--- src/rtl/sw_time_set_pkg.sv ---
// Shared definitions for the switch conditioning and time-set controller.
// Holds button indices, the set-mode FSM state encoding and the field encoding.
package sw_time_set_pkg;

    localparam int unsigned NUM_BTN  = 4;

    localparam int unsigned BTN_MODE = 0;
    localparam int unsigned BTN_NEXT = 1;
    localparam int unsigned BTN_UP   = 2;
    localparam int unsigned BTN_DOWN = 3;

    typedef enum logic [1:0] {
        StRun    = 2'd0,
        StEdit   = 2'd1,
        StCommit = 2'd2
    } state_e;

    localparam logic FLD_HOUR = 1'b0;
    localparam logic FLD_MIN  = 1'b1;

endpackage

--- src/rtl/sw_time_set_if.sv ---
// Time bus between the time-set controller, the watch counter and the LCD stage.
//   cur_*   : running time from the watch counter, BCD
//   hour_*, min_* : edit registers, BCD; only valid to sample while load is high
//   load    : one-cycle commit strobe; consumer loads digits and zeroes seconds
// master = the time-set controller, slave = the consumer of the edited time.
interface sw_time_set_if;

    logic [1:0] cur_hour_10;
    logic [3:0] cur_hour_1;
    logic [2:0] cur_min_10;
    logic [3:0] cur_min_1;

    logic [1:0] hour_10;
    logic [3:0] hour_1;
    logic [2:0] min_10;
    logic [3:0] min_1;
    logic       load;

    modport master (
        input  cur_hour_10, cur_hour_1, cur_min_10, cur_min_1,
        output hour_10, hour_1, min_10, min_1, load
    );

    modport slave (
        output cur_hour_10, cur_hour_1, cur_min_10, cur_min_1,
        input  hour_10, hour_1, min_10, min_1, load
    );

endinterface

--- src/rtl/sw_debounce.sv ---
// Single push-button channel: 2-FF synchroniser, debouncer and press detector.
//   clk    : system clock
//   rst    : asynchronous active-low reset
//   sw_raw : raw asynchronous button level, high = pressed
//   pulse  : one-cycle pulse on the debounced rising edge (release gives none)
// The debounced level only changes after DEB_CYCLES consecutive synchronised
// samples that disagree with it; any agreeing sample restarts the count.
module sw_debounce #(
    parameter int unsigned DEB_CYCLES = 500000
) (
    input  logic clk,
    input  logic rst,
    input  logic sw_raw,
    output logic pulse
);

    localparam int unsigned CntW = (DEB_CYCLES > 1) ? $clog2(DEB_CYCLES) : 1;
    localparam logic [CntW-1:0] CntMax = CntW'(DEB_CYCLES - 1);

    logic            sync1_q, sync2_q;
    logic            deb_q, deb_d, deb_d1_q;
    logic [CntW-1:0] cnt_q, cnt_d;

    always_ff @(posedge clk or negedge rst) begin
        if (!rst) begin
            sync1_q  <= 1'b0;
            sync2_q  <= 1'b0;
            deb_q    <= 1'b0;
            deb_d1_q <= 1'b0;
            cnt_q    <= '0;
        end else begin
            sync1_q  <= sw_raw;
            sync2_q  <= sync1_q;
            deb_q    <= deb_d;
            deb_d1_q <= deb_q;
            cnt_q    <= cnt_d;
        end
    end

    always_comb begin
        deb_d = deb_q;
        cnt_d = cnt_q;
        if (sync2_q == deb_q) begin
            cnt_d = '0;
        end else if (cnt_q == CntMax) begin
            // This is the DEB_CYCLES-th disagreeing sample in a row.
            deb_d = ~deb_q;
            cnt_d = '0;
        end else begin
            cnt_d = cnt_q + CntW'(1);
        end
    end

    assign pulse = deb_q & ~deb_d1_q;

endmodule

--- src/rtl/sw_time_set.sv ---
// Switch conditioning and time-set controller.
//   clk      : system clock
//   rst      : asynchronous active-low reset
//   sw_in    : raw buttons, [0]=MODE [1]=NEXT [2]=UP [3]=DOWN, high = pressed
//   sw_pulse : one-cycle debounced press pulses, one per button
//   set_mode : high while editing
//   field    : field being edited, 0 = hour, 1 = minute
//   blink    : display enable for the edited field
//   tbus     : time bus (running time in, edit registers and load strobe out)
// MODE enters edit (copying the running time), MODE again commits with a
// one-cycle load. NEXT switches field, UP/DOWN step the field in BCD.
module sw_time_set
    import sw_time_set_pkg::*;
#(
    parameter int unsigned DEB_CYCLES   = 500000,
    parameter int unsigned BLINK_CYCLES = 12500000
) (
    input  logic                 clk,
    input  logic                 rst,
    input  logic [NUM_BTN-1:0]   sw_in,
    output logic [NUM_BTN-1:0]   sw_pulse,
    output logic                 set_mode,
    output logic                 field,
    output logic                 blink,
    sw_time_set_if.master        tbus
);

    localparam int unsigned BlinkW = (BLINK_CYCLES > 1) ? $clog2(BLINK_CYCLES) : 1;
    localparam logic [BlinkW-1:0] BlinkMax = BlinkW'(BLINK_CYCLES - 1);

    // Input conditioning, one channel per button.
    for (genvar i = 0; i < NUM_BTN; i++) begin : g_deb
        sw_debounce #(
            .DEB_CYCLES (DEB_CYCLES)
        ) u_deb (
            .clk    (clk),
            .rst    (rst),
            .sw_raw (sw_in[i]),
            .pulse  (sw_pulse[i])
        );
    end

    state_e            state_q, state_d;
    logic              field_q, field_d;
    logic              blink_q, blink_d;
    logic [BlinkW-1:0] blink_cnt_q, blink_cnt_d;
    logic [1:0]        h10_q, h10_d;
    logic [3:0]        h1_q, h1_d;
    logic [2:0]        m10_q, m10_d;
    logic [3:0]        m1_q, m1_d;

    logic mode_p, next_p, up_p, dn_p;

    assign mode_p = sw_pulse[BTN_MODE];
    assign next_p = sw_pulse[BTN_NEXT];
    // UP and DOWN in the same cycle cancel out.
    assign up_p   = sw_pulse[BTN_UP] & ~sw_pulse[BTN_DOWN];
    assign dn_p   = sw_pulse[BTN_DOWN] & ~sw_pulse[BTN_UP];

    always_ff @(posedge clk or negedge rst) begin
        if (!rst) begin
            state_q     <= StRun;
            field_q     <= FLD_HOUR;
            blink_q     <= 1'b1;
            blink_cnt_q <= '0;
            h10_q       <= '0;
            h1_q        <= '0;
            m10_q       <= '0;
            m1_q        <= '0;
        end else begin
            state_q     <= state_d;
            field_q     <= field_d;
            blink_q     <= blink_d;
            blink_cnt_q <= blink_cnt_d;
            h10_q       <= h10_d;
            h1_q        <= h1_d;
            m10_q       <= m10_d;
            m1_q        <= m1_d;
        end
    end

    always_comb begin
        state_d     = state_q;
        field_d     = field_q;
        blink_d     = blink_q;
        blink_cnt_d = blink_cnt_q;
        h10_d       = h10_q;
        h1_d        = h1_q;
        m10_d       = m10_q;
        m1_d        = m1_q;

        unique case (state_q)
            StRun: begin
                blink_d     = 1'b1;
                blink_cnt_d = '0;
                if (mode_p) begin
                    h10_d   = tbus.cur_hour_10;
                    h1_d    = tbus.cur_hour_1;
                    m10_d   = tbus.cur_min_10;
                    m1_d    = tbus.cur_min_1;
                    field_d = FLD_HOUR;
                    state_d = StEdit;
                end
            end

            StEdit: begin
                if (mode_p) begin
                    state_d     = StCommit;
                    blink_d     = 1'b1;
                    blink_cnt_d = '0;
                end else if (next_p) begin
                    field_d     = ~field_q;
                    blink_d     = 1'b1;
                    blink_cnt_d = '0;
                end else if (up_p || dn_p) begin
                    blink_d     = 1'b1;
                    blink_cnt_d = '0;
                    if (field_q == FLD_HOUR) begin
                        if (up_p) begin
                            if (h10_q == 2'd2 && h1_q == 4'd3) begin
                                h10_d = 2'd0;
                                h1_d  = 4'd0;
                            end else if (h1_q == 4'd9) begin
                                h10_d = h10_q + 2'd1;
                                h1_d  = 4'd0;
                            end else begin
                                h1_d  = h1_q + 4'd1;
                            end
                        end else begin
                            if (h10_q == 2'd0 && h1_q == 4'd0) begin
                                h10_d = 2'd2;
                                h1_d  = 4'd3;
                            end else if (h1_q == 4'd0) begin
                                h10_d = h10_q - 2'd1;
                                h1_d  = 4'd9;
                            end else begin
                                h1_d  = h1_q - 4'd1;
                            end
                        end
                    end else begin
                        if (up_p) begin
                            if (m1_q == 4'd9) begin
                                m1_d  = 4'd0;
                                m10_d = (m10_q == 3'd5) ? 3'd0 : m10_q + 3'd1;
                            end else begin
                                m1_d  = m1_q + 4'd1;
                            end
                        end else begin
                            if (m1_q == 4'd0) begin
                                m1_d  = 4'd9;
                                m10_d = (m10_q == 3'd0) ? 3'd5 : m10_q - 3'd1;
                            end else begin
                                m1_d  = m1_q - 4'd1;
                            end
                        end
                    end
                end else if (blink_cnt_q == BlinkMax) begin
                    blink_d     = ~blink_q;
                    blink_cnt_d = '0;
                end else begin
                    blink_cnt_d = blink_cnt_q + BlinkW'(1);
                end
            end

            StCommit: begin
                state_d     = StRun;
                blink_d     = 1'b1;
                blink_cnt_d = '0;
            end

            default: begin
                state_d     = StRun;
                blink_d     = 1'b1;
                blink_cnt_d = '0;
            end
        endcase
    end

    assign set_mode     = (state_q == StEdit);
    assign field        = field_q;
    assign blink        = blink_q;
    assign tbus.load    = (state_q == StCommit);
    assign tbus.hour_10 = h10_q;
    assign tbus.hour_1  = h1_q;
    assign tbus.min_10  = m10_q;
    assign tbus.min_1   = m1_q;

endmodule

--- src/flat_wrapper.sv ---
// flat-port wrapper written by rule: the top's interface ports become plain ports
module sw_time_set_flat import sw_time_set_pkg::*;
#(
    parameter int unsigned DEB_CYCLES   = 500000,
    parameter int unsigned BLINK_CYCLES = 12500000
)
  (clk, rst, sw_in, sw_pulse, set_mode, field, blink, tbus_cur_hour_10, tbus_cur_hour_1, tbus_cur_min_10, tbus_cur_min_1, tbus_hour_10, tbus_hour_1, tbus_min_10, tbus_min_1, tbus_load);
  sw_time_set_if tbus_i ();
  input  logic clk;
  input  logic rst;
  input  logic [NUM_BTN-1:0] sw_in;
  output logic [NUM_BTN-1:0] sw_pulse;
  output logic set_mode;
  output logic field;
  output logic blink;
  input wire logic [$bits(tbus_i.cur_hour_10)-1:0] tbus_cur_hour_10;
  input wire logic [$bits(tbus_i.cur_hour_1)-1:0] tbus_cur_hour_1;
  input wire logic [$bits(tbus_i.cur_min_10)-1:0] tbus_cur_min_10;
  input wire logic [$bits(tbus_i.cur_min_1)-1:0] tbus_cur_min_1;
  output wire logic [$bits(tbus_i.hour_10)-1:0] tbus_hour_10;
  output wire logic [$bits(tbus_i.hour_1)-1:0] tbus_hour_1;
  output wire logic [$bits(tbus_i.min_10)-1:0] tbus_min_10;
  output wire logic [$bits(tbus_i.min_1)-1:0] tbus_min_1;
  output wire logic [$bits(tbus_i.load)-1:0] tbus_load;
  assign tbus_i.cur_hour_10 = tbus_cur_hour_10;
  assign tbus_i.cur_hour_1 = tbus_cur_hour_1;
  assign tbus_i.cur_min_10 = tbus_cur_min_10;
  assign tbus_i.cur_min_1 = tbus_cur_min_1;
  assign tbus_hour_10 = tbus_i.hour_10;
  assign tbus_hour_1 = tbus_i.hour_1;
  assign tbus_min_10 = tbus_i.min_10;
  assign tbus_min_1 = tbus_i.min_1;
  assign tbus_load = tbus_i.load;
  sw_time_set #(.DEB_CYCLES(DEB_CYCLES), .BLINK_CYCLES(BLINK_CYCLES)) u_core (.clk(clk), .rst(rst), .sw_in(sw_in), .sw_pulse(sw_pulse), .set_mode(set_mode), .field(field), .blink(blink), .tbus(tbus_i));
endmodule
--- config.mk ---
export PLATFORM = ihp-sg13g2
export DESIGN_NAME = sw_time_set_flat
export DESIGN_NICKNAME = d
export VERILOG_FILES = /design/src/rtl/sw_time_set_pkg.sv /design/src/rtl/sw_time_set_if.sv /design/src/rtl/sw_debounce.sv /design/src/rtl/sw_time_set.sv /design/src/flat_wrapper.sv
export SDC_FILE = /design/constraint.sdc
export NUM_CORES = 1
export LEC_CHECK = 0
export BUFFER_PORTS_ARGS = -buffer_cell sg13g2_buf_2
export CELL_PAD_IN_SITES_DETAIL_PLACEMENT = 0
export CELL_PAD_IN_SITES_GLOBAL_PLACEMENT = 1
export CORE_MARGIN = 20
export CORE_UTILIZATION = 38
export CTS_CLUSTER_SIZE = 8
export DETAILED_ROUTE_END_ITERATION = 6
export PLACE_DENSITY = 0.76
export SYNTH_ARGS = -nofsm -noshare
export SYNTH_HDL_FRONTEND = slang
export SYNTH_SLANG_ARGS = --single-unit
--- constraint.sdc ---
create_clock -name clk -period 1.2 [get_ports clk]
set_input_delay 0.18 -clock clk [delete_from_list [all_inputs] [get_ports clk]]
set_output_delay 0.18 -clock clk [all_outputs]
set_load 0.1 [all_outputs]
==> results of run 1 <==
## final timing paths
check,cells past startpoint,endpoint,from
setup / recovery,7,u_core.blink_cnt_q[23],u_core.blink_cnt_q[6]
hold / removal,3,u_core.tbus.hour_10[1],tbus_cur_hour_10[1]
setup reg to reg,7,u_core.blink_cnt_q[23],u_core.blink_cnt_q[6]
hold reg to reg,0,u_core.g_deb[0].u_deb.sync2_q,u_core.g_deb[0].u_deb.sync1_q
max in group asynchronous,4,u_core.g_deb[1].u_deb.cnt_q[18],rst
min in group asynchronous,1,u_core.tbus.min_1[2],rst
## routing by layer
| layer | up-vias | wire length, um | part of all wire | GRT usage |
|---|---|---|---|---|
| Metal5 | - | 0 | 0 | 0 |
| Metal4 | 0 | 366 | 0.018 | 0 |
| Metal3 | 77 | 8860 | 0.43 | 0.0924 |
| Metal2 | 2388 | 11200 | 0.55 | 0.140 |
| Metal1 | 2918 | - | - | - |
## where the power goes
part / switching, W / total, W / internal [W]
sequential: 0.0000125 / 0.00602 / 0.00600
clock: 0.00162 / 0.00561 / 0.00399
combinational: 0.000125 / 0.000203 / 0.0000771
## cell families (layout without fill, tap and decap cells)
logic type	after synthesis	after routing	share of synthesized area
DFF	133	133	0.537
muxes	7	7	0.0105
buffers and inverters	75	295	0.0418
xor gates and xnor gates	103	103	0.123
AOI/OAI and AO/OA	64	64	0.0508
and+or+nand+nor	328	328	0.237
## flip-flops by register name, summed over array words and instances (netlist names)
register / count
u_core.tbus.hour_10: 2
u_core.tbus.min_1: 4
u_core.tbus.hour_1: 4
u_core.g_deb.u_deb.deb_q: 4
u_core.g_deb.u_deb.cnt_q: 76
u_core.g_deb.u_deb.deb_d1_q: 4
u_core.g_deb.u_deb.sync1_q: 4
u_core.field: 1
u_core.blink_cnt_q: 24
u_core.blink: 1
u_core.g_deb.u_deb.sync2_q: 4
u_core.state_q: 2
u_core.tbus.min_10: 3
## cell type report
type,instances,share of cell area
flip-flops and latches,133,0.423
inverters,36,0.0132
clock buffers,53,0.0991
multi-input cells,502,0.340
clock inverters,5,0.00176
repair buffers,201,0.123
## repair_timing
item                       CTS  global route
pin swaps                    4            27
hold endpoints to repair     4             0
cloned                       0             0
setup buffers                7            29
hold buffers                 4             0
gates resized for setup     23            54
setup endpoints to repair   24            76
## worst max-delay path, stage by stage (launching register included)
cell and delay, ns:
dfrbpq_2 0.19, nand4_1 0.19, buf_1 0.12, nor4_2 0.16, nand3_1 0.16, nor3_2 0.11, xnor2_1 0.11, nor2_1 0.04
## through the flow
step	util	total power, W
5_1_grt	0.498	0.0121
3_3_place_gp	0.425	0.00625
4_1_cts	0.484	0.0119
2_1_floorplan	-	0.00612
6_report	0.498	0.0118
3_5_place_dp	0.425	0.00626
## layout by cell type, fill, tap and decap left out, types with 2 or more instances in the layout
master,n
buf_1,120
nor2_1,118
dfrbpq_1,115
buf_2,62
xor2_1,52
xnor2_1,51
nand3_1,44
buf_8,44
nand2_1,41
inv_1,38
o21ai_1,33
nor4_1,22
nand4_1,19
buf_16,18
dfrbpq_2,18
a21oi_1,13
nor3_1,12
a22oi_1,10
nor2_2,8
nand2_2,8
and2_1,8
and4_1,8
mux2_1,7
nor4_2,6
buf_4,6
nand2b_1,5
and3_1,5
nor2b_1,5
a21oi_2,5
or2_1,4
dlygate4sd3_1,4
and2_2,3
or3_1,3
inv_2,2
nand2b_2,2
and4_2,2
a21o_1,2
==> flow_summary_export.csv, run 1 <==
group,metric,value,unit
global_routing,grt_pass1_vias,5480,
synthesis,syn_nets,729,
critical_path,crit_arrival,1.45,ns
global_routing,grt.total_usage,0.0569,
synthesis,synth_top_area_share,0.537,
sta,setup_tns,-0.00440,ns
synthesis,avgSynthCellArea,17.1,um2
job,max-cap-violations,0,
global_routing,overflow,0,
placement,dpl_worst_slack,-0.0337,ns
status,violations,"max-fanout violations, negative setup slack",
synthesis,synth_top_area_cell,"dfrbpq_1",
die,fp.dieW,219,um
sta,relSlewSlack,0.908,
global_routing,grt_first_pass_wirelength,32.8,mm
critical_path,end_kind,"flip-flop",
sta,slew_viol_final,0,
die,coreArea,31000,um2
route,remaining_drc_errors,0,
die,initial_core_util,0.391,
sta,setup_viol,2,
clock_tree,cts_buffers,49,
critical_path,worstSetupStartpointType,"flip-flop",
critical_path,cp_max_fo,3,
synthesis,synth_cell_types,35,
die,tap_cells,0,
synthesis,synth_seq_area_share,0.537,
synthesis,synthTopCellsByArea,"dfrbpq_1 (54%), nor2_1 (7.4%), xor2_1 (6.2%), xnor2_1 (6.1%), nand3_1 (3.3%)",
synthesis,ys_top_cells_by_count,"dfrbpq_1 (133), nor2_1 (124), xor2_1 (52)",
power_and_ir_drop,power_density,764,nW/um2
synthesis,ys_warn_count,1,
die,rows,46,
critical_path,critical_path_class,"reg -> reg",
synthesis,synthFlopType,"dfrbpq_1",
finish,drive_gt1_frac,0.202,
sta,layout_min_cycle_time,1.20,ns
critical_path,r2r_setup_slack,-0.004,ns
clock_tree,cts_tree,"built",
clock_tree,clockBufferDepth,3,
route,drt_iter0_markers,179,
critical_path,cp.required,1.45,ns
route,wl_per_cell,22.0,um
finish,final-instance-count-excl-fill,930,
route,detail-route-antenna-nets,0,
finish,multi_input_area,5250,um2
die,dieArea,47900,um2
route,vias_per_cell,5.79,
synthesis,netlist_area,12100,um2
sta,finalHoldViolCount,0,
placement,portBuffers,39,
sta,finClkSkew,0.0110,ns
synthesis,synth_most_common_cell,"dfrbpq_1",
sta,max_freq,0.831,GHz
clock_tree,h-tree-depth,5,
clock_tree,path_clk_slew,0.02,ns
finish,area_growth_syn_to_layout,27.5,%
sta,hold_slack,0.0345,ns
route,drt_pre_antenna_iters,4,
finish,fin_area,15500,um2
sta,post-route-period-util,1.00,
status,run_status,"finished with violations",
sta,finalWorstSetupSlack,-0.00355,ns
finish,n_antenna_cell,0,
sta,drv_fanout,1,
route,wirelength,20.4,mm
placement,placed_area,13200,um2
hold_path,hold_class,"in -> reg",
power_and_ir_drop,leakagePower,1070,nW
die,die_y,219,um
synthesis,ys_seq_elements,133,
sta,worstMarginPinSlew,0.231,ns
global_routing,grt_max_degree,17,
finish,num-nets-final,942,
clock_tree,cts.sinks,133,
synthesis,syn_inst,710,
power_and_ir_drop,peakVddDrop,9560,uV
finish,seq_area,6550,um2
placement,routabilityCongestion,0.490,
global_routing,antenna_found_initial,0,
placement,dp.cells,834,
sta,rsz0062_at_grt,"yes",
clock_tree,clk_latency,0.37,ns
die,ios,40,
placement,hpwlAfterDp,14.6,mm
clock_tree,ctsRootBufferMaster,"buf_8",
finish,fill_cells,1761,
route,via_count,5383,
Power figures use the tool's default switching activity.
==> run 2: changes to the inputs <==
Settings changed: CELL_PAD_IN_SITES_DETAIL_PLACEMENT 0 to not set, CELL_PAD_IN_SITES_GLOBAL_PLACEMENT 1 to not set, GPL_TIMING_DRIVEN set to 0, PLACE_DENSITY 0.76 to 0.66, SKIP_LAST_GASP set to 1.
==> flow_summary_export.csv, run 2 (same netlist as run 1, synthesis figures left out) <==
group,metric,value,unit
clock_tree,clk_latency,0.37,ns
clock_tree,cts_tree,"built",
clock_tree,path_clk_slew,0.02,ns
finish,fin_area,15800,um2
sta,relSlewSlack,0.898,
finish,area_growth_syn_to_layout,30.4,%
finish,reg_top3,"u_core.g_deb.u_deb.cnt_q (76), u_core.blink_cnt_q (24)",
power_and_ir_drop,peakVddDrop,34400,uV
status,run_status,"finished with violations",
die,dieArea,47900,um2
route,drt_pre_antenna_iters,5,
global_routing,grt.total_usage,0.0599,
die,coreArea,31000,um2
hold_path,hold_class,"in -> reg",
placement,routabilityCongestion,0.485,
die,initial_core_util,0.391,
power_and_ir_drop,comb_power_share,0.016,
die,die_y,219,um
finish,largest-register,"u_core.g_deb.u_deb.cnt_q",
power_and_ir_drop,power.share.clock,0.476,
sta,finClkSkew,0.00877,ns
critical_path,crit_arrival,1.07,ns
power_and_ir_drop,leakagePower,1070,nW
global_routing,grt_first_pass_wirelength,34.3,mm
route,via_count,5656,
global_routing,grt_pass1_vias,5532,
clock_tree,cts.sinks,133,
power_and_ir_drop,power_density,750,nW/um2
route,wirelength,22.3,mm
die,rows,46,
placement,dp.cells,787,
global_routing,antenna_found_initial,0,
die,tap_cells,0,
sta,post-route-period-util,1.04,
global_routing,overflow,0,
clock_tree,ctsRootBufferMaster,"buf_8",
route,wl_per_cell,24.1,um
global_routing,grt_max_degree,17,
die,fp.dieW,219,um
sta,setup_viol,20,
finish,fill_cells,1685,
power_and_ir_drop,power.switching,0.00180,W
sta,hold_slack,0.0263,ns
critical_path,cp.required,1.02,ns
placement,dpl_worst_slack,-0.378,ns
sta,rsz0062_at_grt,"yes",
route,detail-route-antenna-nets,0,
route,remaining_drc_errors,0,
sta,drv_fanout,1,
finish,largest_reg_flops,76,
placement,placed_area,12800,um2
critical_path,critical_path_class,"reg -> out",
power_and_ir_drop,seq_power_share,0.508,
status,violations,"max-fanout violations, negative setup slack",
route,vias_per_cell,6.11,
clock_tree,h-tree-depth,5,
finish,n_antenna_cell,0,
critical_path,worstSetupStartpointType,"flip-flop",
sta,worstMarginPinSlew,0.256,ns
finish,drive_gt1_frac,0.256,
critical_path,cp_max_fo,5,
sta,layout_min_cycle_time,1.25,ns
finish,final-instance-count-excl-fill,926,
power_and_ir_drop,internal_power,0.0101,W
route,drt_iter0_markers,277,
clock_tree,cts_buffers,49,
critical_path,end_kind,"output pin",
finish,num-nets-final,938,
placement,hpwlAfterDp,14.3,mm
sta,max_freq,0.800,GHz
sta,slew_viol_final,0,
finish,layout_common_cells,"buf_1 (112), nor2_1 (102), dfrbpq_1 (99)",
power_and_ir_drop,power,0.0119,W
die,ios,40,
finish,final_common_cell,"buf_1",
job,max-cap-violations,0,
placement,portBuffers,39,
sta,finalWorstSetupSlack,-0.0505,ns
sta,finalHoldViolCount,0,
power_and_ir_drop,netSwitchingFraction,0.152,
clock_tree,clockBufferDepth,3,
[run 2: power by group through the flow]
stage,clock network [W],registers (W),logic [W]
6_report,0.00566,0.00603,0.000190
5_1_grt,0.00594,0.00603,0.000213
2_1_floorplan,0,0.00607,0.0000528
4_1_cts,0.00570,0.00602,0.000188
3_5_place_dp,0,0.00607,0.000167
3_3_place_gp,0,0.00609,0.000145
[run 2: worst max-delay path, stage by stage, from the launching register on]
cell and delay (ns):
dfrbpq_2 0.19, buf_8 0.08, nand2b_1 0.10, buf_8 0.10
inv_8 0.03, buf_16 0.06, buf_16 0.06, buf_16 0.08
[run 2: worst paths after layout]
path | start | endpoint | slack [ns] | depth (start not counted)
setup / recovery | u_core.state_q[1] | set_mode | -0.05 | 7
hold / removal | tbus_cur_hour_10[1] | u_core.tbus.hour_10[1] | 0.03 | 3
setup reg to reg | u_core.state_q[1] | u_core.blink_cnt_q[15] | -0.04 | 8
hold reg to reg | u_core.g_deb[2].u_deb.sync1_q | u_core.g_deb[2].u_deb.sync2_q | 0.19 | 0
max in group asynchronous | rst | u_core.blink_cnt_q[14] | 0.10 | 5
min in group asynchronous | rst | u_core.g_deb[1].u_deb.cnt_q[4] | 0.18 | 2
[run 2: per-layer routing]
| layer | up-vias | track usage | wire, um |
|---|---|---|---|
| Metal5 | - | 0 | 0 |
| Metal4 | 0 | 0 | 849 |
| Metal3 | 143 | 0.0935 | 9230 |
| Metal2 | 2602 | 0.153 | 12200 |
| Metal1 | 2911 | - | - |
[run 2: repair_timing]
item / in CTS / in global routing
gates resized for setup: 74 / 87
pin swaps: 33 / 52
hold buffers: 4 / 0
endpoints found under the setup margin: 65 / 77
setup buffers: 45 / 52
endpoints found under the hold margin: 4 / 0
[run 2: layout make-up]
| class | count | area (um2) | share of cell area |
|---|---|---|---|
| plain buffers | 25 | 314 | 0.0198 |
| clock buffers | 53 | 1530 | 0.0968 |
| clock inverters | 5 | 27.2 | 0.00172 |
| inverters | 36 | 221 | 0.0140 |
| multi-input cells | 502 | 5380 | 0.340 |
| flip-flops and latches | 133 | 6580 | 0.415 |
| repair buffers | 172 | 1780 | 0.113 |
[run 2: metrics by stage]
stage,utilization,setup TNS [ns]
floorplan,-,-0.219
global placement,0.404,-119.75
detailed placement,0.413,-13.77
CTS,0.485,-1.16
global route,0.510,-2.81
finish,0.510,-0.525
